**src/rtl/prbs_nrz_ramp_shaper.sv**
```systemverilog
// rtl/prbs_nrz_ramp_shaper.sv - PRBS bit stream to DAC samples with linear rise/fall ramps
// Optional macro PRBS_RAMP_OUTPUT_REG_EN adds one register stage on every output.
module prbs_nrz_ramp_shaper #(
  parameter int DATA_W = 16,
  parameter int CNT_W  = 8
) (
  input  logic              dac_clk,
  input  logic              reset,
  input  logic              prbs_bit_out,
  input  logic              lfsr_clk_enable,
  input  logic [DATA_W-1:0] level_low,
  input  logic [DATA_W-1:0] level_high,
  input  logic [DATA_W-1:0] rise_step,
  input  logic [DATA_W-1:0] fall_step,
  output logic [DATA_W-1:0] shaped_prbs_data,
  output logic [1:0]        edge_state_dbg,
  output logic [CNT_W-1:0]  edge_counter_dbg,
  output logic              edge_busy
);

  typedef enum logic [1:0] {
    STEADY_LOW   = 2'b00,
    RISING_EDGE  = 2'b01,
    STEADY_HIGH  = 2'b10,
    FALLING_EDGE = 2'b11
  } edge_state_t;

  edge_state_t       state_q, state_d;
  logic [DATA_W-1:0] data_q, data_d;
  logic [CNT_W-1:0]  cnt_q, cnt_d;

  logic              target_bit;
  logic              edge_start;
  logic              ramp_bit;
  logic              ramp_up;
  logic              ramp_land;
  logic              in_edge;
  logic [DATA_W-1:0] ramp_target;
  logic [DATA_W-1:0] ramp_step;
  logic [DATA_W:0]   ramp_diff;

  always_ff @(posedge dac_clk) begin
    if (reset) begin
      state_q <= STEADY_LOW;
      data_q  <= '0;
      cnt_q   <= '0;
    end else begin
      state_q <= state_d;
      data_q  <= data_d;
      cnt_q   <= cnt_d;
    end
  end

  always_comb begin
    state_d     = state_q;
    data_d      = data_q;
    cnt_d       = '0;
    target_bit  = (state_q == RISING_EDGE) || (state_q == STEADY_HIGH);
    in_edge     = (state_q == RISING_EDGE) || (state_q == FALLING_EDGE);
    edge_start  = lfsr_clk_enable && (prbs_bit_out != target_bit);
    // A strobe (including a reversal) retargets the ramp from the current sample.
    ramp_bit    = edge_start ? prbs_bit_out : target_bit;
    ramp_target = ramp_bit ? level_high : level_low;
    ramp_step   = ramp_bit ? rise_step : fall_step;
    ramp_up     = ramp_target > data_q;
    ramp_diff   = ramp_up ? ({1'b0, ramp_target} - {1'b0, data_q})
                          : ({1'b0, data_q} - {1'b0, ramp_target});
    ramp_land   = (ramp_step == '0) || (ramp_diff <= {1'b0, ramp_step});

    if (edge_start || in_edge) begin
      if (ramp_land) begin
        data_d  = ramp_target;
        state_d = ramp_bit ? STEADY_HIGH : STEADY_LOW;
        cnt_d   = '0;
      end else begin
        data_d  = ramp_up ? (data_q + ramp_step) : (data_q - ramp_step);
        state_d = ramp_bit ? RISING_EDGE : FALLING_EDGE;
        if (edge_start)
          cnt_d = CNT_W'(1);
        else
          cnt_d = (cnt_q == '1) ? cnt_q : (cnt_q + CNT_W'(1));
      end
    end else begin
      data_d = target_bit ? level_high : level_low;
    end
  end

`ifdef PRBS_RAMP_OUTPUT_REG_EN
  always_ff @(posedge dac_clk) begin
    if (reset) begin
      shaped_prbs_data <= '0;
      edge_state_dbg   <= '0;
      edge_counter_dbg <= '0;
      edge_busy        <= 1'b0;
    end else begin
      shaped_prbs_data <= data_q;
      edge_state_dbg   <= state_q;
      edge_counter_dbg <= cnt_q;
      edge_busy        <= state_q[0];
    end
  end
`else
  assign shaped_prbs_data = data_q;
  assign edge_state_dbg   = state_q;
  assign edge_counter_dbg = cnt_q;
  assign edge_busy        = state_q[0];
`endif

endmodule

```
**config.mk**
```make
export PLATFORM = asap7
export DESIGN_NAME = prbs_nrz_ramp_shaper
export DESIGN_NICKNAME = d
export VERILOG_FILES = /design/src/rtl/prbs_nrz_ramp_shaper.sv
export SDC_FILE = /design/constraint.sdc
export NUM_CORES = 1
export LEC_CHECK = 0
export BUFFER_PORTS_ARGS = -buffer_cell BUFx4_ASAP7_75t_R
export CORE_ASPECT_RATIO = 0.9
export CORE_MARGIN = 1.2
export CORE_UTILIZATION = 45
export CORNER = BC
export DETAILED_ROUTE_END_ITERATION = 6
export PLACE_DENSITY = 0.78
export RECOVER_POWER = 25
export SYNTH_ARGS = -nofsm -noshare
export SYNTH_HDL_FRONTEND = slang
export SYNTH_SLANG_ARGS = --single-unit
```
**constraint.sdc**
```tcl
# times in ps, capacitances in fF
create_clock -name dac_clk -period 600 [get_ports dac_clk]
set_input_delay 30 -clock dac_clk [delete_from_list [all_inputs] [get_ports dac_clk]]
set_output_delay 30 -clock dac_clk [all_outputs]
set_load 5 [all_outputs]
```
**asap7_excerpts/config.mk**
```make
# Excerpt of asap7/config.mk
# A value set with ?= is a default, which the design's own settings replace.
export DONT_USE_CELLS          = *x1p*_ASAP7* *xp*_ASAP7*
export DONT_USE_CELLS          += SDF* ICG*
export IO_PLACER_H             ?= M4
export IO_PLACER_V             ?= M5
export MIN_ROUTING_LAYER       ?= M2
export MIN_CLK_ROUTING_LAYER   ?= M4
export MAX_ROUTING_LAYER       ?= M7
```
**asap7_excerpts/tech.lef**
```lef
# Excerpt of asap7/lef/asap7_tech_1x_201209.lef
LAYER M2
  TYPE ROUTING ;
  DIRECTION HORIZONTAL ;
  WIDTH 0.018 ;
  PITCH 0.045 0.036 ;
END M2
LAYER M3
  TYPE ROUTING ;
  DIRECTION VERTICAL ;
  PITCH 0.036 ;
  WIDTH 0.018 ;
END M3
LAYER M4
  TYPE ROUTING ;
  DIRECTION HORIZONTAL ;
  PITCH 0.048 ;
  WIDTH 0.024 ;
END M4
LAYER M5
  TYPE ROUTING ;
  DIRECTION VERTICAL ;
  PITCH 0.048 ;
  WIDTH 0.024 ;
END M5
LAYER M6
  TYPE ROUTING ;
  DIRECTION HORIZONTAL ;
  PITCH 0.064 ;
  WIDTH 0.032 ;
END M6
LAYER M7
  TYPE ROUTING ;
  DIRECTION VERTICAL ;
  PITCH 0.064 ;
  WIDTH 0.032 ;
  TYPE ROUTING ;
  DIRECTION VERTICAL ;
END M7
# Excerpt of asap7/lef/asap7sc7p5t_28_R_1x_220121a.lef
SITE asap7sc7p5t
  CLASS CORE ;
  SIZE 0.054 BY 0.270 ;
END asap7sc7p5t
```
**asap7_excerpts/setRC.tcl**
```tcl
# Excerpt of asap7/setRC.tcl
# kohm/um and fF/um, for estimates until the routed wires are extracted.
set_layer_rc -layer M2 -resistance 4.62311E-02 -capacitance 1.84542E-01
set_layer_rc -layer M3 -resistance 3.63251E-02 -capacitance 1.53955E-01
set_layer_rc -layer M4 -resistance 2.03083E-02 -capacitance 1.89434E-01
set_layer_rc -layer M5 -resistance 1.93005E-02 -capacitance 1.71593E-01
set_layer_rc -layer M6 -resistance 1.18619E-02 -capacitance 1.76146E-01
set_layer_rc -layer M7 -resistance 1.25311E-02 -capacitance 1.47030E-01
set_wire_rc -signal -resistance 3.23151E-02 -capacitance 1.73323E-01
set_wire_rc -clock -resistance 5.13971E-02 -capacitance 1.44549E-01
```
**asap7_excerpts/cells.lib**
```liberty
/* Excerpt of the cell library that the flow read, with its values unchanged. It holds, for a
   selection of cell families, the type with the most instances after synthesis. It also covers part
   of the worst setup path after synthesis. Delay tables are given for some arcs of that path. Of an
   arc's conditions, only those that set its delay on the path are kept. The other tables are
   samples, cut to their first index points. Units and nominal conditions, the same in each file,
   are given once. Everything else is left out. */
/* asap7/lib/NLDM/asap7sc7p5t_AO_RVT_FF_nldm_211120.lib.gz */
library (asap7sc7p5t_AO_RVT_FF_nldm_211120) {
  delay_model : table_lookup;
  capacitive_load_unit (1,ff);
  leakage_power_unit : "1pW";
  time_unit : "1ps";
  voltage_unit : "1V";
  input_threshold_pct_fall : 50;
  input_threshold_pct_rise : 50;
  nom_temperature : 0;
  nom_voltage : 0.77;
  output_threshold_pct_fall : 50;
  output_threshold_pct_rise : 50;
  slew_lower_threshold_pct_fall : 10;
  slew_lower_threshold_pct_rise : 10;
  slew_upper_threshold_pct_fall : 90;
  slew_upper_threshold_pct_rise : 90;
  operating_conditions (PVT_0P77V_0C) {
    process : 1;
    temperature : 0;
    voltage : 0.77;
  }
  power_lut_template (power_template_7x7_x1) {
    variable_1 : input_transition_time;
    variable_2 : total_output_net_capacitance;
  }
  cell (AO21x1_ASAP7_75t_R) {
    area : 0.08748;
    leakage_power () {
      value : 82.0151;
    }
    pin (Y) {
      direction : output;
      function : "(A1 * A2) + (B)";
      max_capacitance : 46.08;
      internal_power () {
        related_pin : "B";
        when : "(!A1 * !A2)";
        rise_power (power_template_7x7_x1) {
          index_1 ("5, 10, 20");
          index_2 ("0.72, 1.44, 2.88");
          values ( \
            "0.124563, 0.130423, 0.135505", \
            "0.118582, 0.123404, 0.128664", \
            "0.11508, 0.119451, 0.125006" \
          );
        }
      }
    }
    pin (A1) {
      direction : input;
      capacitance : 0.620008;
    }
    pin (A2) {
      direction : input;
      capacitance : 0.634173;
    }
    pin (B) {
      direction : input;
      capacitance : 0.634463;
    }
  }
}
/* asap7/lib/NLDM/asap7sc7p5t_INVBUF_RVT_FF_nldm_220122.lib.gz */
library (asap7sc7p5t_INVBUF_RVT_FF_nldm_211120) {
  cell (BUFx2_ASAP7_75t_R) {
    area : 0.0729;
    leakage_power () {
      value : 86.9786;
    }
    pin (Y) {
      direction : output;
      function : "A";
      max_capacitance : 92.16;
    }
    pin (A) {
      direction : input;
      capacitance : 0.577042;
    }
  }
}
/* asap7/lib/NLDM/asap7sc7p5t_OA_RVT_FF_nldm_211120.lib.gz */
library (asap7sc7p5t_OA_RVT_FF_nldm_211120) {
  lu_table_template (delay_template_7x7_x1) {
    variable_1 : input_net_transition;
    variable_2 : total_output_net_capacitance;
  }
  cell (OA211x2_ASAP7_75t_R) {
    area : 0.11664;
    pin (Y) {
      direction : output;
      function : "(A1 * B * C) + (A2 * B * C)";
      max_capacitance : 92.16;
      timing () {
        related_pin : "C";
        timing_sense : positive_unate;
        timing_type : combinational;
        when : "(A1 * A2 * B)";
        cell_fall (delay_template_7x7_x1) {
          index_1 ("5, 10, 20, 40, 80, 160, 320");
          index_2 ("1.44, 2.88, 5.76, 11.52, 23.04, 46.08, 92.16");
          values ( \
            "27.1437, 30.0481, 34.6625, 42.3958, 56.3538, 83.3534, 137.074", \
            "28.6706, 31.5883, 36.2155, 43.9349, 57.895, 84.929, 138.605", \
            "31.9513, 34.8739, 39.486, 47.2416, 61.2327, 88.2592, 141.959", \
            "39.046, 41.9706, 46.5695, 54.2892, 68.2576, 95.2904, 148.977", \
            "51.105, 54.2167, 59.0118, 66.8086, 80.8461, 107.709, 161.442", \
            "68.6112, 72.0345, 77.2663, 85.5249, 99.8177, 126.838, 180.398", \
            "94.7547, 98.6063, 104.514, 113.382, 128.08, 155.176, 208.584" \
          );
        }
      }
    }
    pin (A1) {
      direction : input;
      capacitance : 0.541166;
    }
    pin (A2) {
      direction : input;
      capacitance : 0.570419;
    }
    pin (B) {
      direction : input;
      capacitance : 0.437017;
    }
    pin (C) {
      direction : input;
      capacitance : 0.447261;
    }
  }
}
/* asap7/lib/NLDM/asap7sc7p5t_SIMPLE_RVT_FF_nldm_211120.lib.gz */
library (asap7sc7p5t_SIMPLE_RVT_FF_nldm_250407) {
  lu_table_template (delay_template_7x7) {
    variable_1 : input_net_transition;
    variable_2 : total_output_net_capacitance;
  }
  cell (AND3x1_ASAP7_75t_R) {
    area : 0.08748;
    cell_leakage_power : 64.4823;
    leakage_power () {
      value : 64.4823;
    }
    pin (Y) {
      direction : output;
      function : "(A * B * C)";
      max_capacitance : 46.08;
    }
    pin (A) {
      direction : input;
      capacitance : 0.653322;
    }
    pin (B) {
      direction : input;
      capacitance : 0.612447;
    }
    pin (C) {
      direction : input;
      capacitance : 0.645417;
    }
  }
  cell (XNOR2x2_ASAP7_75t_R) {
    area : 0.16038;
    pin (Y) {
      direction : output;
      function : "(A * B) + (!A * !B)";
      max_capacitance : 92.16;
      timing () {
        related_pin : "B";
        timing_sense : negative_unate;
        timing_type : combinational;
        when : "!A";
        cell_fall (delay_template_7x7) {
          index_1 ("5, 10, 20, 40, 80, 160, 320");
          index_2 ("1.44, 2.88, 5.76, 11.52, 23.04, 46.08, 92.16");
          values ( \
            "24.56, 27.1547, 31.4057, 38.8004, 52.5193, 79.3931, 132.907", \
            "25.7601, 28.3497, 32.6001, 39.9901, 53.7281, 80.5736, 134.113", \
            "27.6704, 30.2613, 34.5213, 41.9206, 55.6373, 82.525, 136.033", \
            "30.3133, 32.8804, 37.1038, 44.4967, 58.2212, 85.0833, 138.608", \
            "34.0129, 36.5606, 40.8017, 48.1692, 61.8567, 88.7215, 142.259", \
            "38.8308, 41.4018, 45.6585, 53.0398, 66.7461, 93.5975, 147.034", \
            "44.7823, 47.3656, 51.6344, 59.0338, 72.7726, 99.6366, 153.142" \
          );
        }
      }
    }
    pin (A) {
      direction : input;
      capacitance : 1.08224;
    }
    pin (B) {
      direction : input;
      capacitance : 1.01434;
    }
  }
}
```
# Word-level counts from Yosys, hierarchy flattened
# Cells that the tools add are included.
[totals]
elab_cells = 39
input_bits = 68
register_bits = 26
[classes]
bitwise = 1
n_eq_ne = 6
n_reduce_logical = 8
mux = 13
add_sub_neg = 5
magnitude_cmp = 2
[ops]
columns = ["operator", "n"]
rows = [
  ["$mux 16", 6],
  ["$sub 16x16->17", 2],
  ["$le 17x16->1", 1],
  ["$mux 17", 1],
  ["$add 16x16->16", 1],
  ["$gt 16x16->1", 1],
  ["$logic_not 16->1", 1],
  ["$sub 16x16->16", 1],
  ["$add 8x1->8 const B", 1],
  ["$eq 8x8->1 const B", 1],
  ["$mux 2", 3],
  ["$eq 2x2->1 const B", 2],
  ["$logic_or 1x1->1", 4],
  ["$reduce_or 4->1", 1],
  ["$mux 1", 3],
  ["$reduce_or 3->1", 1],
  ["$eq 2x1->1 const B", 1],
  ["$ne 2x2->1 const B", 1],
  ["$logic_and 1x1->1", 1],
  ["$ne 1x1->1", 1],
  ["$not 1->1", 1],
]

# Longest topological paths before layout
[depth]
ltp_word = 12
ltp_mapped = 27
mapped_depth_nobuf = 24

# Worst setup path after synthesis
# No wires, ideal clock.
[synth_path]
kind = "register to register"
from = "reg state_q[0] (netlist: edge_state_dbg[0])"
to = "reg data_q[8] (netlist: shaped_prbs_data[8])"
slack_ps = -13.7
t_arrival_ps = 601.2
stages_incl_launch_ff = 28
synth_period_minus_slack_ps = 613.7
required_time_ps = 587.5
n_path_buf = 4
path_cell_list = "DFFHQNx1 > BUFx3 > XNOR2x2 > BUFx2 > AND4x1 > OR4x1 > BUFx2 > FAx1 > INVx1 > OA211x2 > OR4x1 > OAI21x1 > AO21x1 > BUFx2 > AO211x2 > XNOR2x2 > FAx1 > INVx1 > AND3x1 > AOI221x1 > OA211x2 > OR4x1 > AO22x1 > OR3x1 > NAND2x1 > XOR2x2 > AO21x1 > AOI211x1"
[synth_via]
elab_chain_cells = 12
[synth_rtl]
columns = ["element", "line_no", "source"]
rows = [
  ["start: declaration", "28", "edge_state_t state_q, state_d;"],
  ["start signal: assignment", "48", "state_q <= state_d;"],
  ["$eq 2x1->1 or $eq 2x2->1 (tied branches)", "58, 59", ""],
  ["$logic_or 1x1->1", "58", "target_bit = (state_q == RISING_EDGE) || (state_q == STEADY_HIGH);"],
  ["$ne 1x1->1", "60", "edge_start = lfsr_clk_enable && (prbs_bit_out != target_bit);"],
  ["$logic_and 1x1->1", "60", ""],
  ["$mux 1", "62", "ramp_bit = edge_start ? prbs_bit_out : target_bit;"],
  ["$mux 16", "63", "ramp_target = ramp_bit ? level_high : level_low;"],
  ["$sub 16x16->17 (tied with other cells)", "67", ": ({1'b0, data_q} - {1'b0, ramp_target});"],
  ["$mux 17", "66", "ramp_diff = ramp_up ? ({1'b0, ramp_target} - {1'b0, data_q})"],
  ["$le 17x16->1", "68", "ramp_land = (ramp_step == '0) || (ramp_diff <= {1'b0, ramp_step});"],
  ["$logic_or 1x1->1", "68", ""],
  ["$mux 16", "71", "if (ramp_land) begin"],
  ["$mux 16 *", "70", "if (edge_start || in_edge) begin"],
  ["end signal: assignment", "49", "data_q <= data_d;"],
  ["end: declaration", "29", "logic [DATA_W-1:0] data_q, data_d;"],
]
# Mark *: on every way between the ends. The rest lies on a longest branch, timed or not.
# A chain may end at the register's enable or synchronous reset.

# Worst setup path in the final report
[layout_path]
from = "reg state_q[1] (netlist: edge_state_dbg[1])"
to = "reg cnt_q[6] (netlist: edge_counter_dbg[6])"
[layout_via]
elab_chain_cells = 11
[layout_rtl]
columns = ["element", "line_no", "source"]
rows = [
  ["$eq 2x1->1 or $eq 2x2->1 (tied branches)", "58, 59", ""],
  ["$logic_or 1x1->1", "58", ""],
  ["$ne 1x1->1", "60", ""],
  ["$logic_and 1x1->1", "60", ""],
  ["$mux 1", "62", ""],
  ["$mux 16", "63", ""],
  ["$sub 16x16->17 (tied with other cells)", "67", ""],
  ["$mux 17", "66", ""],
  ["$le 17x16->1", "68", ""],
  ["$logic_or 1x1->1", "68", ""],
  ["$reduce_or 4->1 (no line) *", "-", ""],
  ["end signal: assignment", "50", "cnt_q <= cnt_d;"],
  ["end: declaration", "30", "logic [CNT_W-1:0] cnt_q, cnt_d;"],
]
# Marks and branches as above.

# Use of the excerpt's cells after synthesis
[synth_cell_usage]
columns = ["lib_cell", "n", "area_um2"]
rows = [
  ["AO21x1", 81, 7.086],
  ["BUFx2", 74, 5.395],
  ["AND3x1", 73, 6.386],
  ["XNOR2x2", 61, 9.783],
  ["OA211x2", 52, 6.065],
  ["types not in the excerpt (43)", 723, 81.633],
  ["all cells", 1064, 116.348],
]

# Slew, load and delay along the worst setup path after synthesis
# No wires, ideal clock.
[synth_path_start]
kind = "register to register"
launch_clk_at_ps = 0.0
[synth_arcs]
columns = ["lib_cell", "pins", "edge_in_out", "input_slew_ps", "fanout", "load_fF", "arc_delay_ps"]
rows = [
  ["DFFHQNx1", "CLK -> QN", "rise -> rise", 0.0, 1, 0.69, 32.1],
  ["BUFx3", "A -> Y", "rise -> rise", 12.4, 7, 4.89, 17.5],
  ["XNOR2x2", "B -> Y", "rise -> fall", 13.1, 9, 7.93, 36.0],
  ["BUFx2", "A -> Y", "fall -> fall", 24.4, 10, 7.58, 27.5],
  ["AND4x1", "D -> Y", "fall -> fall", 21.9, 1, 0.63, 16.9],
  ["OR4x1", "D -> Y", "fall -> fall", 6.3, 1, 0.58, 25.1],
  ["BUFx2", "A -> Y", "fall -> fall", 9.2, 3, 3.97, 18.4],
  ["FAx1", "B -> CON", "fall -> rise", 13.0, 2, 1.30, 20.4],
  ["INVx1", "A -> Y", "rise -> fall", 32.2, 4, 2.15, 14.4],
  ["OA211x2", "C -> Y", "fall -> fall", 17.8, 1, 0.63, 29.6],
  ["OR4x1", "D -> Y", "fall -> fall", 9.2, 1, 1.08, 27.6],
  ["OAI21x1", "A2 -> Y", "fall -> rise", 11.9, 5, 4.57, 19.2],
  ["(+4 left out)", "-", "-", "-", "-", "-", "-"],
  ["FAx1", "B -> CON", "rise -> fall", 11.5, 3, 2.25, 20.4],
  ["INVx1", "A -> Y", "fall -> rise", 38.4, 2, 1.57, 15.6],
  ["AND3x1", "A -> Y", "rise -> rise", 19.0, 1, 0.93, 20.3],
  ["AOI221x1", "B2 -> Y", "rise -> fall", 10.8, 1, 0.44, 10.0],
  ["OA211x2", "C -> Y", "fall -> fall", 25.0, 3, 1.80, 34.4],
  ["OR4x1", "C -> Y", "fall -> fall", 12.2, 2, 1.00, 27.4],
  ["AO22x1", "B1 -> Y", "fall -> fall", 11.4, 2, 1.61, 22.6],
  ["OR3x1", "B -> Y", "fall -> fall", 12.4, 1, 1.08, 22.1],
  ["NAND2x1", "B -> Y", "fall -> rise", 10.4, 1, 1.08, 9.0],
  ["XOR2x2", "B -> Y", "rise -> rise", 12.6, 1, 0.63, 24.7],
  ["AO21x1", "A2 -> Y", "rise -> rise", 6.7, 1, 0.98, 13.7],
  ["AOI211x1", "A2 -> Y", "rise -> fall", 9.2, 1, 0.62, 12.3],
]
[synth_capture]
t_arrival_ps = 601.2
required_time_ps = 587.5
slack_ps = -13.7

==> impl_metrics.csv <==
group,metric,value,unit
logic_synthesis,synth.distinct_cells,48,
routing,dr.first_iter.drc_count,286,
clock_tree,numCtsBuffers,3,
routing,top_layer_used,"M7",
timing,clock_skew,3.11,ps
power_and_ir_drop,p_per_area,22200,mW/mm^2
worst_setup_path,critical_path_class,"reg2reg",
clock_tree,insertion_delay,44,ps
clock_tree,root_buffer,"BUFx4",
floorplanning,die-area,342,sq um
floorplanning,core_area,251,sq um
power_and_ir_drop,total_power,2.83,mW
routing,first_pass_iters,4,
place,hpwl,2490,microns
place,numPortBuffers,94,
power_and_ir_drop,p_leak,89.4,nW
global_route,grt_max_degree,46,
timing,fin_crit_sh,0.990,
worst_setup_path,cp_max_fo,45,
worst_setup_path,rr_worst_depth,18,
cells_and_area,stdcell_count,1235,
timing,rsz0062_at_grt,"false",
cells_and_area,fin_nets,1197,
clock_tree,cts_tree,"built",
timing,setup-tns-final,0,ps
routing,vias,11000,
timing,worstMarginPinSlew,110,ps
routing,routedWlPerCell,2.58,microns
clock_tree,clkSinkCount,26,
floorplanning,die_h,17.7,microns
routing,m4WireLength,384,microns
routing,routed_via_density,8.91,
cells_and_area,area_growth,9.70,%
logic_synthesis,async_flop_share,0,
power_and_ir_drop,ir_drop,0.00661,V
logic_synthesis,synth_area,116,sq um
timing,hold_slack,11.8,ps
clock_tree,h-tree-depth,1,
logic_synthesis,yosys.area.top_type_share,0.0841,
cells_and_area,drive_gt1_frac,0.460,
worst_hold_path,hold_class,"in2reg",
routing,wl_m3,1600,microns
floorplanning,rows,55,
cells_and_area,n_antenna_cell,0,
place,place_ws,8.02,ps
logic_synthesis,avgSynthCellArea,0.109,sq um
logic_synthesis,ys_seq_area_frac,0.0652,
global_route,grt_usage,0.108,
place,routabilityCongestion,0.612,
routing,drc_errors,0,
logic_synthesis,yosysTopAreaCell,"XNOR2x2",
global_route,grt_pass1_wl,4780,microns
global_route,grt_overflow,0,
global_route,grt_pass1_vias,9501,
logic_synthesis,yosysWarningCount,1,
floorplanning,start_util,0.464,
worst_hold_path,holdPathStages,3,
timing,hold_viol_final,0,
routing,drt-m2-wl,1080,microns
logic_synthesis,synth_area_leaders,"XNOR2x2 (8.4%), DFFHQNx1 (6.5%), OA21x2 (6.2%)",
worst_setup_path,worst_ep_required_time,639,ps
timing,finalMaxSlewViolations,0,
logic_synthesis,syn_inst,1064,
routing,drt-total-wl,3180,microns
timing,fmax,1680,MHz
routing,antenna_left,0,
timing,setup_ws,6.24,ps
timing,timing.final.crit_period,594,ps
worst_setup_path,timing.critical_path.to_type,"flip-flop",
run_status,status,"complete, no violations",
logic_synthesis,synth_nets,1135,
floorplanning,die_w,19.3,microns
logic_synthesis,dominantRegCellSynth,"DFFHQNx1",
logic_synthesis,ys_seq_elements,26,
run,cap_violations,0,
timing,relSlewSlack,0.657,
place,place_inst,1225,
clock_tree,path_clk_slew,26,ps
worst_setup_path,crit_arrival,633,ps
worst_setup_path,critical_path.startpoint_type,"flip-flop",
timing,setup_viol,0,
floorplanning,io_pins,95,
clock_tree,cts_buffer_depth,2,
placed cells by master, fill, tap and decap left out, types with 39 or more instances in the layout:
cell,synthesis,layout
XNOR2x2,61,61
OA211x2,52,52
NAND2x1,52,52
OR2x2,50,50
AND2x2,61,61
OA21x2,71,71
AO21x1,81,80
AND3x1,73,73
OR3x1,45,45
BUFx4,0,97
INVx1,68,68
BUFx3,6,39
AND4x1,54,54
OR4x1,55,55
layout make-up:
| class | instances | area [sq um] |
|---|---|---|
| inverters | 70 | 3.09 |
| fillers | 1344 | 123 |
| clock inverters | 1 | 0.0729 |
| multi-input cells | 883 | 99.1 |
| repair buffers | 142 | 14.2 |
| well taps | 110 | 3.21 |
| flip-flops and latches | 26 | 7.58 |
| clock buffers | 3 | 0.306 |
report_power, final:
group | leakage (nW) | switching [mW] | internal, mW
combinational | 85.0 | 1.26 | 1.38
sequential | 4.20 | 0.0497 | 0.107
clock | 0.277 | 0.0253 | 0.0132
layer usage:
layer,track usage,vias up
M4,0.0195,119
M7,0,-
M6,0,2
M1,-,4102
M3,0.232,856
M2,0.243,5919
M5,0.0242,2
sequential cells by signal, indices dropped and copies added (netlist names):
name,count
edge_state_dbg,2
shaped_prbs_data,16
edge_counter_dbg,8
path summary, 6_finish.rpt:
| path | startpoint | to | slack [ps] |
|---|---|---|---|
| hold / removal | reset | shaped_prbs_data[1] | 12 |
| setup reg to reg | edge_state_dbg[1] | edge_counter_dbg[6] | 6 |
| setup / recovery | edge_state_dbg[1] | edge_counter_dbg[6] | 6 |
| hold reg to reg | edge_counter_dbg[1] | edge_counter_dbg[1] | 51 |
cell families after synthesis:
family / after synthesis / share of synthesized area
AO/OA/AOI/OAI: 346 / 0.366
XOR/XNOR: 73 / 0.101
adder cells (fa/ha/maj): 22 / 0.0267
buffers and inverters: 155 / 0.0830
flip-flops: 26 / 0.0652
AND/OR/NAND/NOR: 442 / 0.358
worst max-delay path, cell delays in order, from the launching register on:
cell,delay (ps)
DFFHQNx1,50
XNOR2x2,38
BUFx6f,25
AO32x1,44
NOR3x1,18
AND5x1,37
AND4x1,28
AO22x1,33
AO21x2,30
BUFx3,28
AO21x1,22
XNOR2x2,26
AO221x1,24
OA211x2,24
OA31x2,18
OA221x2,29
NOR2x2,24
AND4x2,39
OA211x2,22
synth_stat cells (3+ instances only):
cell type / count
AND2x2: 61
AND3x1: 73
AND4x1: 54
AO211x2: 15
AO21x1: 81
AO221x1: 26
AO22x1: 5
AO31x2: 3
AO32x1: 8
AOI211x1: 18
AOI21x1: 23
AOI22x1: 3
BUFx2: 74
BUFx3: 6
BUFx4f: 3
DFFHQNx1: 26
FAx1: 3
INVx1: 68
MAJx2: 19
NAND2x1: 52
NAND3x1: 6
NOR2x1: 27
NOR3x1: 9
OA211x2: 52
OA21x2: 71
OA221x2: 3
OA31x2: 6
OA33x2: 7
OAI21x1: 16
OR2x2: 50
OR3x1: 45
OR4x1: 55
OR5x1: 5
XNOR2x2: 61
XOR2x2: 11
stage by stage:
stage           util  cell area (sq um)
4_1_cts        0.507                127
2_1_floorplan      -                116
6_report       0.509                128
3_5_place_dp   0.505                127
3_3_place_gp   0.505                127
5_1_grt        0.509                128
timing repair:
item                                    4_1_cts  5_1_grt
endpoints found under the setup margin        0       12
endpoints found under the hold margin         2        0
hold buffers                                  1        0
setup buffers                                 0        5
gates resized for setup                       0        1
Power figures use the tool's default switching activity.
